==> config.mk <==
export PLATFORM = asap7
export DESIGN_NAME = div_seq_ctrl
export DESIGN_NICKNAME = d
export VERILOG_FILES = /design/src/rtl/div_pkg.sv /design/src/rtl/div_row.sv /design/src/rtl/div_seq_ctrl.sv
export SDC_FILE = /design/constraint.sdc
export NUM_CORES = 1
export LEC_CHECK = 0
export ABC_AREA = 1
export BUFFER_PORTS_ARGS = -buffer_cell BUFx2_ASAP7_75t_R
export CAP_MARGIN = 40
export CORE_MARGIN = 2
export CORE_UTILIZATION = 40
export CORNER = TC
export DETAILED_ROUTE_END_ITERATION = 8
export GPL_TIMING_DRIVEN = 0
export PLACE_DENSITY = 0.6
export SLEW_MARGIN = 20
export SYNTH_ARGS = -nofsm -noshare
export SYNTH_HDL_FRONTEND = slang
export SYNTH_SLANG_ARGS = --single-unit
==> constraint.sdc <==
# times in ps, capacitances in fF
create_clock -name clk -period 480 [get_ports clk]
set_clock_uncertainty 10 [all_clocks]
set_input_delay 24 -clock clk [delete_from_list [all_inputs] [get_ports clk]]
set_output_delay 24 -clock clk [all_outputs]
set_load 0.5 [all_outputs]
==> src/rtl/div_pkg.sv <==
// rtl/div_pkg.sv - shared widths, FSM state type and per-iteration approximation level
package div_pkg;

   localparam int DW = 8;
   localparam int XW = 16;

   typedef enum logic [1:0] {
      IDLE,
      RUN,
      DONE
   } state_t;

   // Trailing quotient bits get progressively more approximate LSB cells.
   function automatic logic [3:0] approx_level(input int i, input int approx_rows);
      if (i < approx_rows) begin
         return 4'(approx_rows - i);
      end
      return 4'd0;
   endfunction

endpackage

==> src/rtl/div_row.sv <==
// rtl/div_row.sv - one subtract/restore row; the l lowest cells use approximate borrow/restore logic
module div_row
   import div_pkg::*;
(
   input  logic [DW:0]   x,
   input  logic [DW-1:0] y,
   input  logic          bin,
   input  logic [3:0]    l,
   output logic          qs,
   output logic [DW-1:0] r
);

   logic [DW:0] b;

   always_comb begin
      b    = '0;
      b[0] = bin;
      for (int j = 0; j < DW; j++) begin
         if (j < int'(l)) begin
            b[j+1] = b[j] & (y[j] | ~x[j]);
         end else begin
            b[j+1] = (~x[j] & b[j]) | (~x[j] & y[j]) | (y[j] & b[j]);
         end
      end
   end

   assign qs = ~b[DW] | x[DW];

   always_comb begin
      r = '0;
      for (int j = 0; j < DW; j++) begin
         if (j < int'(l)) begin
            r[j] = x[j] | (qs & (y[j] ^ b[j]));
         end else begin
            r[j] = qs ? (x[j] ^ y[j] ^ b[j]) : x[j];
         end
      end
   end

endmodule

==> src/rtl/div_seq_ctrl.sv <==
// rtl/div_seq_ctrl.sv - 16/8 sequential restoring divider controller, one quotient bit per cycle
// DIV_SEQ_STATUS_EN adds registered divide-by-zero (out_dz) and overflow (out_ovf) flags.
module div_seq_ctrl
   import div_pkg::*;
#(
   parameter int APPROX_ROWS = 3
) (
   input  logic          clk,
   input  logic          rst_n,
   input  logic          in_valid,
   output logic          in_ready,
   input  logic [XW-1:0] in_dividend,
   input  logic [DW-1:0] in_divisor,
   output logic          out_valid,
   input  logic          out_ready,
   output logic [DW-1:0] out_quot,
`ifdef DIV_SEQ_STATUS_EN
   output logic          out_dz,
   output logic          out_ovf,
`endif
   output logic [DW-1:0] out_rem
);

   state_t        state;
   logic [XW-1:0] dividend;
   logic [DW-1:0] divisor;
   logic [DW-1:0] quot;
   logic [DW:0]   p;
   logic [2:0]    i;
   logic [3:0]    lvl;
   logic          row_qs;
   logic [DW-1:0] row_r;

   assign lvl = approx_level(int'(i), APPROX_ROWS);

   div_row u_row (
      .x   (p),
      .y   (divisor),
      .bin (1'b0),
      .l   (lvl),
      .qs  (row_qs),
      .r   (row_r)
   );

   always_ff @(posedge clk) begin
      if (!rst_n) begin
         state     <= IDLE;
         in_ready  <= 1'b1;
         out_valid <= 1'b0;
         out_quot  <= '0;
         out_rem   <= '0;
         dividend  <= '0;
         divisor   <= '0;
         quot      <= '0;
         p         <= '0;
         i         <= '0;
`ifdef DIV_SEQ_STATUS_EN
         out_dz    <= 1'b0;
         out_ovf   <= 1'b0;
`endif
      end else begin
         case (state)
            IDLE: begin
               if (in_valid && in_ready) begin
                  dividend <= in_dividend;
                  divisor  <= in_divisor;
                  p        <= in_dividend[XW-1:DW-1];
                  i        <= 3'd7;
                  in_ready <= 1'b0;
                  state    <= RUN;
`ifdef DIV_SEQ_STATUS_EN
                  out_dz   <= (in_divisor == '0);
                  out_ovf  <= (in_divisor != '0) && (in_dividend[XW-1:DW] >= in_divisor);
`endif
               end
            end
            RUN: begin
               quot[i] <= row_qs;
               if (i != 3'd0) begin
                  p <= {row_r, dividend[4'(i) - 4'd1]};
                  i <= i - 3'd1;
               end else begin
                  // Publish the whole result at once so outputs never show a partial quotient.
                  out_quot  <= {quot[DW-1:1], row_qs};
                  out_rem   <= row_r;
                  out_valid <= 1'b1;
                  state     <= DONE;
               end
            end
            DONE: begin
               if (out_ready) begin
                  out_valid <= 1'b0;
                  in_ready  <= 1'b1;
                  state     <= IDLE;
               end
            end
            default: begin
               state <= IDLE;
            end
         endcase
      end
   end

endmodule

Word level (Yosys, flattened, before mapping)

Cells that the tools add are included.

$add $sub $neg: 3
Order comparisons: 12
Equality and inequality tests: 6
Mux-type cells: 48
Bitwise operators: 99
Reduce and logical (&&, ||, !) cells: 13

Operator list:

| cell                 | count |
|---|---|
| $and A1 B1 Y1        | 37 |
| $mux W1              | 31 |
| $or A1 B1 Y1         | 30 |
| $xor A1 B1 Y1        | 22 |
| $mux W9              | 2 |
| $pmux W9 S2          | 1 |
| $lt A3 B4 Y1 const A | 4 |
| $reduce_and A3 Y1    | 4 |
| $not A1 Y1           | 10 |
| $bwmux W8            | 1 |
| $lt A1 B4 Y1 const A | 2 |
| $lt A2 B4 Y1 const A | 2 |
| $mux W4              | 2 |
| $ne A2 B2 Y1 const B | 4 |
| $mux W2              | 3 |
| $mux W3              | 2 |
| $pmux W2 S3          | 1 |
| $pmux W3 S2          | 1 |
| $reduce_bool A2 Y1   | 3 |
| $lt A4 B5 Y1 const B | 1 |
| $bmux W1 S4          | 1 |
| $lt A3 B4 Y1 const B | 1 |
| $pmux W1 S2          | 2 |
| $reduce_and A2 Y1    | 2 |
| other kinds (11)     | 12 |

Register bits: 64
Input port bits: 28
Output and inout bits: 18
Logic and storage cells: 191

Longest topological paths before layout

Gate-level depths: netlist of run 1.

Word-level depth: 40
Gate-level depth with buffers: 19
Depth with buffers taken out: 19

Cells and area by module

From an unflattened synthesis of run 1, not the netlist that was laid out.

Cell total of the unflattened synthesis: 408
Area, all modules: 48.522 µm²

By module, submodules not included:

| module       | instances | cells an instance | area each (µm²) |
|---|---|---|---|
| div_seq_ctrl | 1         | 290               | 37.427 |
| div_row      | 1         | 118               | 11.095 |

Worst setup path before layout of run 1

No wires, ideal clock.

Path type: reg2reg
Start point: reg i[0]
End point: reg out_rem[2]
Arrival time: 483.2 ps
Required time: 449.4 ps
Path slack: -33.8 ps
Stages on the path, launching flop included: 19
Clock period less this slack: 513.8 ps
Cells stage by stage: DFFHQNx1 -> INVx2 -> OR3x2 -> AND3x1 -> AO21x1 -> FAx1 -> INVx1 -> FAx1 -> INVx1 -> FAx1 -> FAx1 -> AO21x1 -> NAND2x1 -> INVx2 -> AOI21x1 -> NAND2x1 -> NOR2x1 -> NOR2x1 -> AOI21x1

Longest elaborated chain between the ends: 38
Elaborated cells on any way between the ends: 67

RTL lines:

| what                                                 | RTL line                     | RTL |
|---|---|---|
| from (decl)                                          | div_seq_ctrl.sv:29           | `logic [2:0] i;` |
| from (signal assigned)                               | div_seq_ctrl.sv:81           | `i <= i - 3'd1;` |
| $sub A2 B3 Y4 / $lt A3 B2 Y1 (equally long branches) | div_pkg.sv:16, div_pkg.sv:15 |  |
| $mux W4 / $mux W1 (equally long branches)            | div_pkg.sv:15                | `if (i < approx_rows) begin` |
| $mux W4                                              | div_pkg.sv:18                | `return 4'd0;` |
| $lt A1 B4 Y1                                         | div_row.sv:19                | `if (j < int'(l)) begin` |
| $mux W1                                              | div_row.sv:19                |  |
| $and A1 B1 Y1                                        | div_row.sv:22                | `b[j+1] = (~x[j] & b[j]) \| (~x[j] & y[j]) \| (y[j] & b[j]);` |
| $or A1 B1 Y1 (2 in series)                           | div_row.sv:22                |  |
| $mux W1                                              | div_row.sv:19                |  |
| [20 not listed]                                      | n/a                          |  |
| $and A1 B1 Y1                                        | div_row.sv:22                |  |
| $or A1 B1 Y1 (2 in series)                           | div_row.sv:22                |  |
| $mux W1                                              | div_row.sv:19                |  |
| $not A1 Y1                                           | div_row.sv:27                | `assign qs = ~b[DW] \| x[DW];` |
| $or A1 B1 Y1                                         | div_row.sv:27                |  |
| $and A1 B1 Y1                                        | div_row.sv:33                | `r[j] = x[j] \| (qs & (y[j] ^ b[j]));` |
| $or A1 B1 Y1                                         | div_row.sv:33                |  |
| $mux W1                                              | div_row.sv:32                | `if (j < int'(l)) begin` |
| to (signal assigned)                                 | div_seq_ctrl.sv:85           | `out_rem <= row_r;` |
| to (decl)                                            | div_seq_ctrl.sv:21           | `output logic [DW-1:0] out_rem` |

Several ways; a longest one is shown, not always the timed one. The select of a mux whose other input is x is not followed.
A chain may end at the register's enable or synchronous reset.

Final worst setup path of run 1

Start point: reg i[1]
End point: reg p[7]

Longest elaborated chain between the ends: 40
Elaborated cells on any way between the ends: 69

RTL lines:

| what                                                 | RTL line                     | RTL |
|---|---|---|
| $sub A2 B3 Y4 / $lt A3 B2 Y1 (equally long branches) | div_pkg.sv:16, div_pkg.sv:15 |  |
| $mux W4 / $mux W1 (equally long branches)            | div_pkg.sv:15                |  |
| $mux W4                                              | div_pkg.sv:18                |  |
| $lt A1 B4 Y1                                         | div_row.sv:19                |  |
| $mux W1                                              | div_row.sv:19                |  |
| $and A1 B1 Y1                                        | div_row.sv:22                |  |
| $or A1 B1 Y1 (2 in series)                           | div_row.sv:22                |  |
| $mux W1                                              | div_row.sv:19                |  |
| [23 not listed]                                      | n/a                          |  |
| $mux W1                                              | div_row.sv:19                |  |
| $not A1 Y1                                           | div_row.sv:27                |  |
| $or A1 B1 Y1                                         | div_row.sv:27                |  |
| $and A1 B1 Y1                                        | div_row.sv:33                |  |
| $or A1 B1 Y1                                         | div_row.sv:33                |  |
| $mux W1                                              | div_row.sv:32                |  |
| $mux W9                                              | div_seq_ctrl.sv:79           | `if (i != 3'd0) begin` |
| $pmux W9 S2                                          | div_seq_ctrl.sv:62           | `case (state)` |
| to (signal assigned)                                 | div_seq_ctrl.sv:67           | `p <= in_dividend[XW-1:DW-1];` |
| to (signal assigned)                                 | div_seq_ctrl.sv:80           | `p <= {row_r, dividend[4'(i) - 4'd1]};` |
| to (decl)                                            | div_seq_ctrl.sv:28           | `logic [DW:0] p;` |

Several ways; a longest one is shown, not always the timed one. The select of a mux whose other input is x is not followed.

==> out/summary.txt, run 1 <==
Status -> complete, but fails checks
Failing checks -> negative setup slack
Most common cell on crit path -> FAx1
WP data required -> 520 ps
Pwr Density -> 8510 nW/µm²
Pin count of the biggest net entering global routing -> 16
Netlist Area Pre-Place -> 40.9 µm²
Xor and xnor area share after synthesis -> 0.783%
Clock Tree Buf Depth -> 2
Post-synthesis cell count -> 323
Number of routed nets with antenna violations -> 0
Residual DRC -> 0
Number of max-cap violations -> 0
Post-synthesis compound-gate area fraction -> 29.3%
Core area -> 97.6 µm²
DRT Pass-1 Iters -> 4
CP max stage delay -> 63 ps
Least-Margin Pin Slew -> 60.2 ps
Buf+Inv Stages, Crit Path -> 5
Share of cells above drive strength 1 -> 49.8%
HPWL after detailed placement -> 661 µm
Placed cell count -> 440
CP cell instances -> BUFx12 > INVx8 > OR3x2 > AND3x1 > AO21x1 > FAx1 > INVx1 > FAx1 > INVx1 > FAx1 > FAx1 > AO21x1 > NAND2x2 > INVx3 > NOR2x1 > AO21x1 > AND2x2 > OA21x2
Die area -> 199 µm²
Crit-path max FO -> 5
Routed WL -> 915 µm
Min cycle time layout -> 496 ps
Final Non-Filler Cells -> 512
Drt wl/cell -> 1.79 µm
Nets -> 472
GRT Util Overall -> 5.70%
Crit share post-route -> 103%
Clock Sink Count -> 55
RSZ-0062 raised after global routing -> yes
Setup TNS -> -153 ps
Initial core utilization -> 41.9%
Max Clk Rate -> 2020 MHz
Via count -> 3,111
Fill cell count -> 554
CP max-delay cell -> DFFHQNx1
Ant diodes -> 0
1st-iter DRT viols -> 44
Clk Latency, worst-skew pair -> 60 ps
Clock H-tree levels -> 2
GR Overflow Total -> 0
Post-synthesis simple-gate area fraction -> 18.2%
Ys async rst share -> 0%
WP data arrival -> 536 ps
CP delay by family, top -> simple AND/OR/NAND/NOR gates
Final Instance Area -> 52.4 µm²
Post-synth top flop -> DFFHQNx1
M3 wire len -> 425 µm
Tightest Hold Check Type -> in2reg
CP endpoint kind -> register
Synthesis-stage register bit count -> 55
CP Class -> reg2reg
Final worst setup slack -> -16.2 ps
M4 routed WL -> 63 µm
Syn_nets -> 355
VDD IR max -> 2.11 mV
Final hold vios -> 0
IO buf count -> 45
Clock-pin slew on the worst setup and hold paths -> 48 ps
Commonest non-fill, non-tap cell in the layout -> BUFx2
Via-per-instance ratio -> 6.08
Area added between synthesis and finish -> 28.1%
First-pass GRT wire length -> 1460 µm
Critical path startpoint category -> register
Chip width -> 14.1 µm
Root Driver -> BUFx2
Largest family of logic cells by synthesized area -> compound AO/OA/AOI/OAI gates
Core Util, Final -> 53.7%
Most frequent cells in the layout -> 104 x BUFx2, 55 x DFFHQNx1, 43 x INVx1
Num CTS Buffers -> 5
Final setup vio count -> 15
Routed length on M2 -> 398 µm
Worst slew margin -> 81.2%
Adder-Cell Fraction of Synth Area -> 1.99%
Seq/Total Area, Yosys -> 39.2%
Syn Area/Cell -> 0.127 µm²
Area of placed instances -> 46.4 µm²
Final hold slack -> 2.69 ps
Synth warnings -> 1
Leakage power -> 46.9 nW
Vias in the first global route -> 2,897
Fin. max-slew vios -> 0
Die Ht -> 14.1 µm
RD Place Congestion -> 0.552
TritonCTS clock tree -> built
Standard-cell rows -> 36
Post-synth cell types -> 31
Num ports -> 46
==> where the power goes <==
group | switching, mW | internal, mW | total [mW]
Combinational | 0.101 | 0.102 | 0.202
Sequential | 0.0141 | 0.164 | 0.178
Clock | 0.0424 | 0.0232 | 0.0656
Total | 0.157 | 0.289 | 0.446
==> worst paths after layout <==
path | from | end | slack [ps] | cells past startpoint
worst max-delay path | i[1]$_SDFFE_PN0P_ | p[7]$_SDFFE_PN0P_ | -16 | 18
worst min-delay path | in_dividend[7] | p[0]$_SDFFE_PN0P_ | 3 | 5
worst max register to register | i[1]$_SDFFE_PN0P_ | p[7]$_SDFFE_PN0P_ | -16 | 18
worst min register to register | out_quot[4]$_SDFFE_PN0P_ | out_quot[4]$_SDFFE_PN0P_ | 41 | 1
==> stage by stage <==
step	power [mW]	setup WS (ps)
2_1_floorplan	0.326	-19.3
3_3_place_gp	0.354	-60.4
3_5_place_dp	0.355	-59.1
4_1_cts	0.442	-14.7
5_1_grt	0.463	-37.0
6_report	0.446	-16.2
==> metal layers <==
metal  track usage [%]  share of wire (%)
M5                1.39                3.0
M4                1.88                6.9
M7                   0                  0
M2                13.5                 43
M3                11.0                 46
M6                   0                  0
==> worst reg2reg max path, stage delays in order (launching register included) <==
cell and delay, ps:
DFFHQNx1 63, BUFx12 30, INVx8 8, OR3x2 36, AND3x1 18, AO21x1 25
FAx1 22, INVx1 19, FAx1 25, INVx1 19, FAx1 35, FAx1 30
AO21x1 33, NAND2x2 23, INVx3 14, NOR2x1 12, AO21x1 23, AND2x2 24
OA21x2 20
==> state kept, by name (all words and copies together), names as in the netlist <==
register   count
divisor        8
state          2
out_rem        8
p              9
out_valid      1
quot           7
out_quot       8
i              3
dividend       8
in_ready       1
==> layout make-up <==
| type | count | area, µm² | share of cell area [%] |
|---|---|---|---|
| Multi-Input combinational cell | 199 | 20.8 | 39.7 |
| Sequential cell | 55 | 16.0 | 30.6 |
| Tap cell | 72 | 2.10 | 4.00 |
| Buffer | 17 | 1.79 | 3.42 |
| Inverter | 52 | 2.58 | 4.92 |
| Clock buffer | 7 | 0.685 | 1.31 |
| Timing Repair Buffer | 110 | 8.43 | 16.1 |
==> synthesized netlist by cell type (3+ instances only) <==
cell       n  area [µm²]
OR3x1      3       0.262
BUFx3      3       0.262
BUFx6f     4       0.583
OA211x2   23        2.68
BUFx2      9       0.656
NOR2x1    14        1.22
FAx1       4       0.816
DFFHQNx1  55        16.0
NAND2x1   39        3.41
AOI21x1   17        1.98
OAI21x1    8       0.933
INVx1     44        1.92
AO21x1    25        2.19
AND2x2     8       0.700
INVx2      5       0.292
AND3x1    10       0.875
OA21x2    34        3.47
==> cells by family after synthesis <==
family | after synthesis
fa+ha+maj | 4
flops | 55
simple gates | 81
compound gates | 112
xor+xnor | 2
buf+inv | 69
==> repair_timing <==
action | CTS | global route
endpoints found under the hold margin | 29 | 0
endpoints found under the setup margin | 24 | 24
pin swaps | 13 | 6
hold buffers | 45 | 0
setup buffers | 14 | 6
gates resized for setup | 7 | 3
Power figures use the tool's default switching activity.
==> run 2, diff against run 1 <==
==> constraint.sdc (replaced) <==
# times in ps, capacitances in fF
create_clock -name clk -period 480 [get_ports clk]
set_clock_uncertainty 10 [all_clocks]
set_input_delay 0 -clock clk [delete_from_list [all_inputs] [get_ports clk]]
set_output_delay 0 -clock clk [all_outputs]
set_load 0.5 [all_outputs]
==> run 2 against run 1 <==
Net effect: the run still ends with negative setup slack unresolved; register-to-register slack hardly changed; die area stayed put; hold slack worse by 1.3 ps; critical endpoint unchanged; largest power group unchanged.
==> out/summary.txt, run 2 (synthesis gave the netlist of run 1 again) <==
1st-iter DRT viols -> 43
CP endpoint kind -> register
Chip width -> 14.1 µm
Routed length on M2 -> 398 µm
Switch Pwr -> 160 µW
Via count -> 3,289
Vias in the first global route -> 3,074
Crit-path max FO -> 5
Num CTS Buffers -> 5
GR Overflow Total -> 0
Clock Tree Buf Depth -> 2
Share of cells above drive strength 1 -> 53.8%
Combinational power share -> 46.4%
Worst R2R Path Depth -> 18
WHS Path Cells -> 6
Root Driver -> BUFx2
CP max-delay cell -> DFFHQNx1
Worst slew margin -> 81.1%
Reg-to-reg critical path startpoint -> i[1]$_SDFFE_PN0P_
Ant diodes -> 0
M3 wire len -> 458 µm
Number of max-cap violations -> 0
Most flop-heavy register -> p
CP delay by family, top -> simple AND/OR/NAND/NOR gates
Pin count of the biggest net entering global routing -> 16
Fill cell count -> 547
DRT Pass-1 Iters -> 4
Failing checks -> negative setup slack
CP max stage delay -> 62 ps
Core area -> 97.6 µm²
Final Instance Area -> 55.2 µm²
Fin. max-slew vios -> 0
Clk Latency, worst-skew pair -> 60 ps
WP data arrival -> 535 ps
Final hold slack -> 1.44 ps
Flip-flop count of the largest register after layout -> 9
Hold path start -> in_dividend[8]
Area added between synthesis and finish -> 34.8%
Most common cell on crit path -> FAx1
RD Place Congestion -> 0.552
Num ports -> 46
Hold Path Sink -> p[1]$_SDFFE_PN0P_
RSZ-0062 raised after global routing -> yes
Clock-pin slew on the worst setup and hold paths -> 49 ps
Area of placed instances -> 46.4 µm²
Leakage power -> 50.0 nW
FF-to-FF End -> p[7]$_SDFFE_PN0P_
Clock Sink Count -> 55
Tightest Hold Check Type -> in2reg
Status -> complete, but fails checks
CP Class -> reg2reg
Standard-cell rows -> 36
Final hold vios -> 0
Pwr Density -> 8270 nW/µm²
Cell internal pwr -> 297 µW
GRT Util Overall -> 5.87%
Switching Share -> 35.0%
First-pass GRT wire length -> 1520 µm
CP Depth -> 18
VDD IR max -> 2.17 mV
Commonest non-fill, non-tap cell in the layout -> BUFx2
Min cycle time layout -> 496 ps
Buf+Inv Stages, Crit Path -> 5
Most frequent cells in the layout -> 144 x BUFx2, 55 x DFFHQNx1, 43 x INVx1
CP cell instances -> BUFx12 > INVx8 > OR3x2 > AND3x1 > AO21x1 > FAx1 > INVx1 > FAx1 > INVx1 > FAx1 > FAx1 > AO21x1 > NAND2x2 > INVx3 > NOR2x1 > AO21x1 > AND2x2 > OA21x2
HPWL after detailed placement -> 661 µm
Initial core utilization -> 41.9%
Final setup vio count -> 15
Top routing layer used -> M5
Clk pwr share -> 14.4%
FF-to-FF setup slack -> -16 ps
Routed WL -> 942 µm
Least-Margin Pin Slew -> 60.5 ps
Die Ht -> 14.1 µm
Residual DRC -> 0
Critical path startpoint category -> register
Max Clk Rate -> 2020 MHz
Sequential power share -> 39.1%
Number of routed nets with antenna violations -> 0
IO buf count -> 45
Nets -> 510
TritonCTS clock tree -> built
Drt wl/cell -> 1.71 µm
Final Non-Filler Cells -> 550
Crit share post-route -> 103%
WP data required -> 519 ps
Clock H-tree levels -> 2
Final worst setup slack -> -16.2 ps
Placed cell count -> 440
Via-per-instance ratio -> 5.98
Die area -> 199 µm²
M4 routed WL -> 64 µm
==> run 2: routing by layer <==
metal | up-vias | track usage, %
M7 | - | 0
M4 | 24 | 1.94
M2 | 1771 | 13.2
M1 | 1361 | -
M6 | 0 | 0
M5 | 0 | 1.29
M3 | 133 | 12.0
==> run 2: worst max-delay path by stage <==
stage                                    endpoint              start
final                           p[7]$_SDFFE_PN0P_  i[1]$_SDFFE_PN0P_
after global routing      out_rem[2]$_SDFFE_PN0P_  i[1]$_SDFFE_PN0P_
after CTS                 out_rem[2]$_SDFFE_PN0P_  i[1]$_SDFFE_PN0P_
after detailed placement        p[6]$_SDFFE_PN0P_  i[0]$_SDFFE_PN0P_
after global placement          p[5]$_SDFFE_PN0P_  i[0]$_SDFFE_PN0P_
after floorplan           out_rem[2]$_SDFFE_PN0P_  i[0]$_SDFFE_PN0P_
==> run 2: tightest hold or removal path: cells and delay by family <==
family / cells / cell delay [ps]
AO/OA/AOI/OAI: 1 / 11
buffers and inverters: 4 / 56
AND/OR/NAND/NOR: 1 / 25
==> run 2: layout make-up <==
type	instances	area [µm²]	area share, %
Timing Repair Buffer	148	11.2	20.2
Tap cell	72	2.10	3.80
Clock buffer	7	0.685	1.24
Multi-Input combinational cell	199	20.8	37.7
Inverter	52	2.58	4.68
Sequential cell	55	16.0	29.1
Buffer	17	1.79	3.25
==> run 2: timing repair <==
action,CTS,global route
hold buffers,85,0
resized for setup,7,3
endpoints found under the hold margin,36,0
gates cloned,0,0
setup buffers,14,4
endpoints found under the setup margin,24,24
pin swaps,13,6
==> run 2: power groups by stage <==
| stage | logic, mW | clock network [mW] | registers (mW) |
|---|---|---|---|
| finish | 0.212 | 0.0658 | 0.179 |
| detailed placement | 0.169 | 0 | 0.186 |
| global route | 0.223 | 0.0697 | 0.180 |
| floorplan | 0.142 | 0 | 0.184 |
| global placement | 0.168 | 0 | 0.186 |
| CTS | 0.208 | 0.0667 | 0.179 |
==> run 2: through the flow <==
stage	total power [mW]	util [%]	setup WS (ps)	TNS, ps
after floorplan	0.326	-	-19.3	-153
after global placement	0.354	47.5	-60.4	-867
after detailed placement	0.355	47.5	-59.1	-853
after CTS	0.453	56.0	-14.7	-122
after global routing	0.473	56.5	-36.8	-519
final	0.457	56.5	-16.2	-135
==> run 3, diff against run 2 <==
--- a/config.mk
+++ b/config.mk
@@ -6,7 +6,7 @@
 export NUM_CORES = 1
 export LEC_CHECK = 0
 export ABC_AREA = 1
-export BUFFER_PORTS_ARGS = -buffer_cell BUFx2_ASAP7_75t_R
+export BUFFER_PORTS_ARGS = -buffer_cell BUFx4_ASAP7_75t_R
 export CAP_MARGIN = 40
 export CORE_MARGIN = 2
 export CORE_UTILIZATION = 40
==> run 3 against run 2 <==
Net effect: the flow still finishes with violations (negative setup slack); final area is 1.7% higher; sequential power barely moved; combinational power up 2%; wire length is 1.8% higher; hold slack gained 2.5 ps; highest routed layer unchanged; largest power group unchanged; die area unchanged; worst setup slack better by 2.0 ps; maximum frequency up 0.41%; sequential share of layout area is 0.50 points lower.
==> out/summary.txt, run 3 (synthesis gave the netlist of run 1 again) <==
Status -> complete, but fails checks
Failing checks -> negative setup slack
Final setup vio count -> 18
Core Util, Final -> 57.5%
Die area -> 199 µm²
Routed WL -> 959 µm
WP data arrival -> 534 ps
Least-Margin Pin Slew -> 57.7 ps
Root Driver -> BUFx2
Final Instance Area -> 56.1 µm²
Clock H-tree levels -> 2
M3 wire len -> 469 µm
DRT Pass-1 Iters -> 4
Pin count of the biggest net entering global routing -> 17
TritonCTS clock tree -> built
Initial core utilization -> 41.9%
Worst slew margin -> 82.0%
Pwr Density -> 8530 nW/µm²
Buf+Inv Stages, Crit Path -> 5
Core area -> 97.6 µm²
HPWL after detailed placement -> 678 µm
GR Overflow Total -> 0
RD Place Congestion -> 0.550
IO buf count -> 45
GRT Util Overall -> 6.00%
Min cycle time layout -> 494 ps
Area added between synthesis and finish -> 37.1%
Clock-pin slew on the worst setup and hold paths -> 50 ps
Leakage power -> 52.5 nW
M4 routed WL -> 69 µm
Max Clk Rate -> 2020 MHz
Most flop-heavy register -> p
RSZ-0062 raised after global routing -> yes
Flip-flop count of the largest register after layout -> 9
Num CTS Buffers -> 5
Most frequent cells in the layout -> 89 x BUFx2, 55 x DFFHQNx1, 45 x BUFx4
CP max stage delay -> 63 ps
Die Ht -> 14.1 µm
Number of max-cap violations -> 0
Setup TNS -> -135 ps
CP cell instances -> BUFx12 > INVx8 > OR3x2 > AND3x1 > AO21x1 > FAx1 > INVx1 > FAx1 > INVx1 > FAx1 > FAx1 > AO21x1 > NAND2x2 > BUFx6f > AO21x1 > AND2x2 > OA21x2
Chip width -> 14.1 µm
Clock Tree Buf Depth -> 2
Share of cells above drive strength 1 -> 52.7%
Crit share post-route -> 103%
Vias in the first global route -> 3,162
CP endpoint kind -> register
Clk Latency, worst-skew pair -> 61 ps
Num ports -> 46
CP max-delay cell -> DFFHQNx1
Number of routed nets with antenna violations -> 0
First-pass GRT wire length -> 1550 µm
Most common cell on crit path -> FAx1
WP data required -> 520 ps
Via-per-instance ratio -> 6.04
Area of placed instances -> 47.7 µm²
Standard-cell rows -> 36
VDD IR max -> 2.38 mV
CP delay by family, top -> adder cells
Fin. max-slew vios -> 0
Tightest Hold Check Type -> in2reg
Commonest non-fill, non-tap cell in the layout -> BUFx2
Clock Sink Count -> 55
Residual DRC -> 0
Drt wl/cell -> 1.77 µm
Routed length on M2 -> 393 µm
Nets -> 500
Final worst setup slack -> -14.2 ps
Ant diodes -> 0
Final hold vios -> 0
Via count -> 3,270
1st-iter DRT viols -> 60
Crit-path max FO -> 5
Critical path startpoint category -> register
CP Class -> reg2reg
[run 3: cell count changes in the layout (fill, tap and decap cells not counted), sizes merged]
cell / change
BUF: -9
[run 3: per-layer routing]
layer / GRT usage [%] / part of all wire [%]
M5: 1.39 / 2.8
M2: 13.1 / 41
M4: 2.02 / 7.2
M3: 12.6 / 49
M6: 0 / 0
M7: 0 / 0
[run 3: final timing paths]
path | startpoint | endpoint | slack (ps) | cells past startpoint
worst max-delay path | i[1]$_SDFFE_PN0P_ | p[5]$_SDFFE_PN0P_ | -14 | 17
worst max register to register | i[1]$_SDFFE_PN0P_ | p[5]$_SDFFE_PN0P_ | -14 | 17
worst min-delay path | in_dividend[12] | p[5]$_SDFFE_PN0P_ | 4 | 5
worst min register to register | out_quot[1]$_SDFFE_PN0P_ | out_quot[1]$_SDFFE_PN0P_ | 41 | 1
[run 3: worst min-delay path, stage by stage]
cell and delay, ps:
BUFx2 15, BUFx4 24, BUFx2 18, AO21x1 19
OA21x2 22
[run 3: area by class of cell]
cell class	instances	area [µm²]
Tap cell	72	2.10
Fill cell	546	41.5
Buffer	17	1.79
Multi-Input combinational cell	199	20.8
Sequential cell	55	16.0
Timing Repair Buffer	138	11.8
Inverter	52	2.58
Clock buffer	8	1.04
[run 3: report_power, final]
part           switching (mW)  total, mW  internal, mW  leakage (nW)
Sequential             0.0141      0.179         0.164          12.3
Clock                  0.0446     0.0835        0.0389          1.33
Combinational           0.102      0.217         0.115          38.8
Total                   0.161      0.479         0.318          52.5
[run 3: timing repair]
item,4_1_cts,5_1_grt
pin swaps,14,6
hold buffers,74,1
endpoints found under the setup margin,24,24
gates resized for setup,8,3
setup buffers,16,2
endpoints found under the hold margin,36,1
[run 3: stage by stage]
stage | worst slack (ps) | hold slack (ps) | power, mW | std cells
global route | -35.0 | 2.00 | 0.496 | 541
floorplan | -19.3 | -1.70 | 0.326 | 323
CTS | -15.6 | 0.183 | 0.475 | 538
detailed placement | -59.7 | 25.0 | 0.361 | 440
global placement | -61.1 | 24.3 | 0.359 | 440
finish | -14.2 | 3.90 | 0.479 | 541
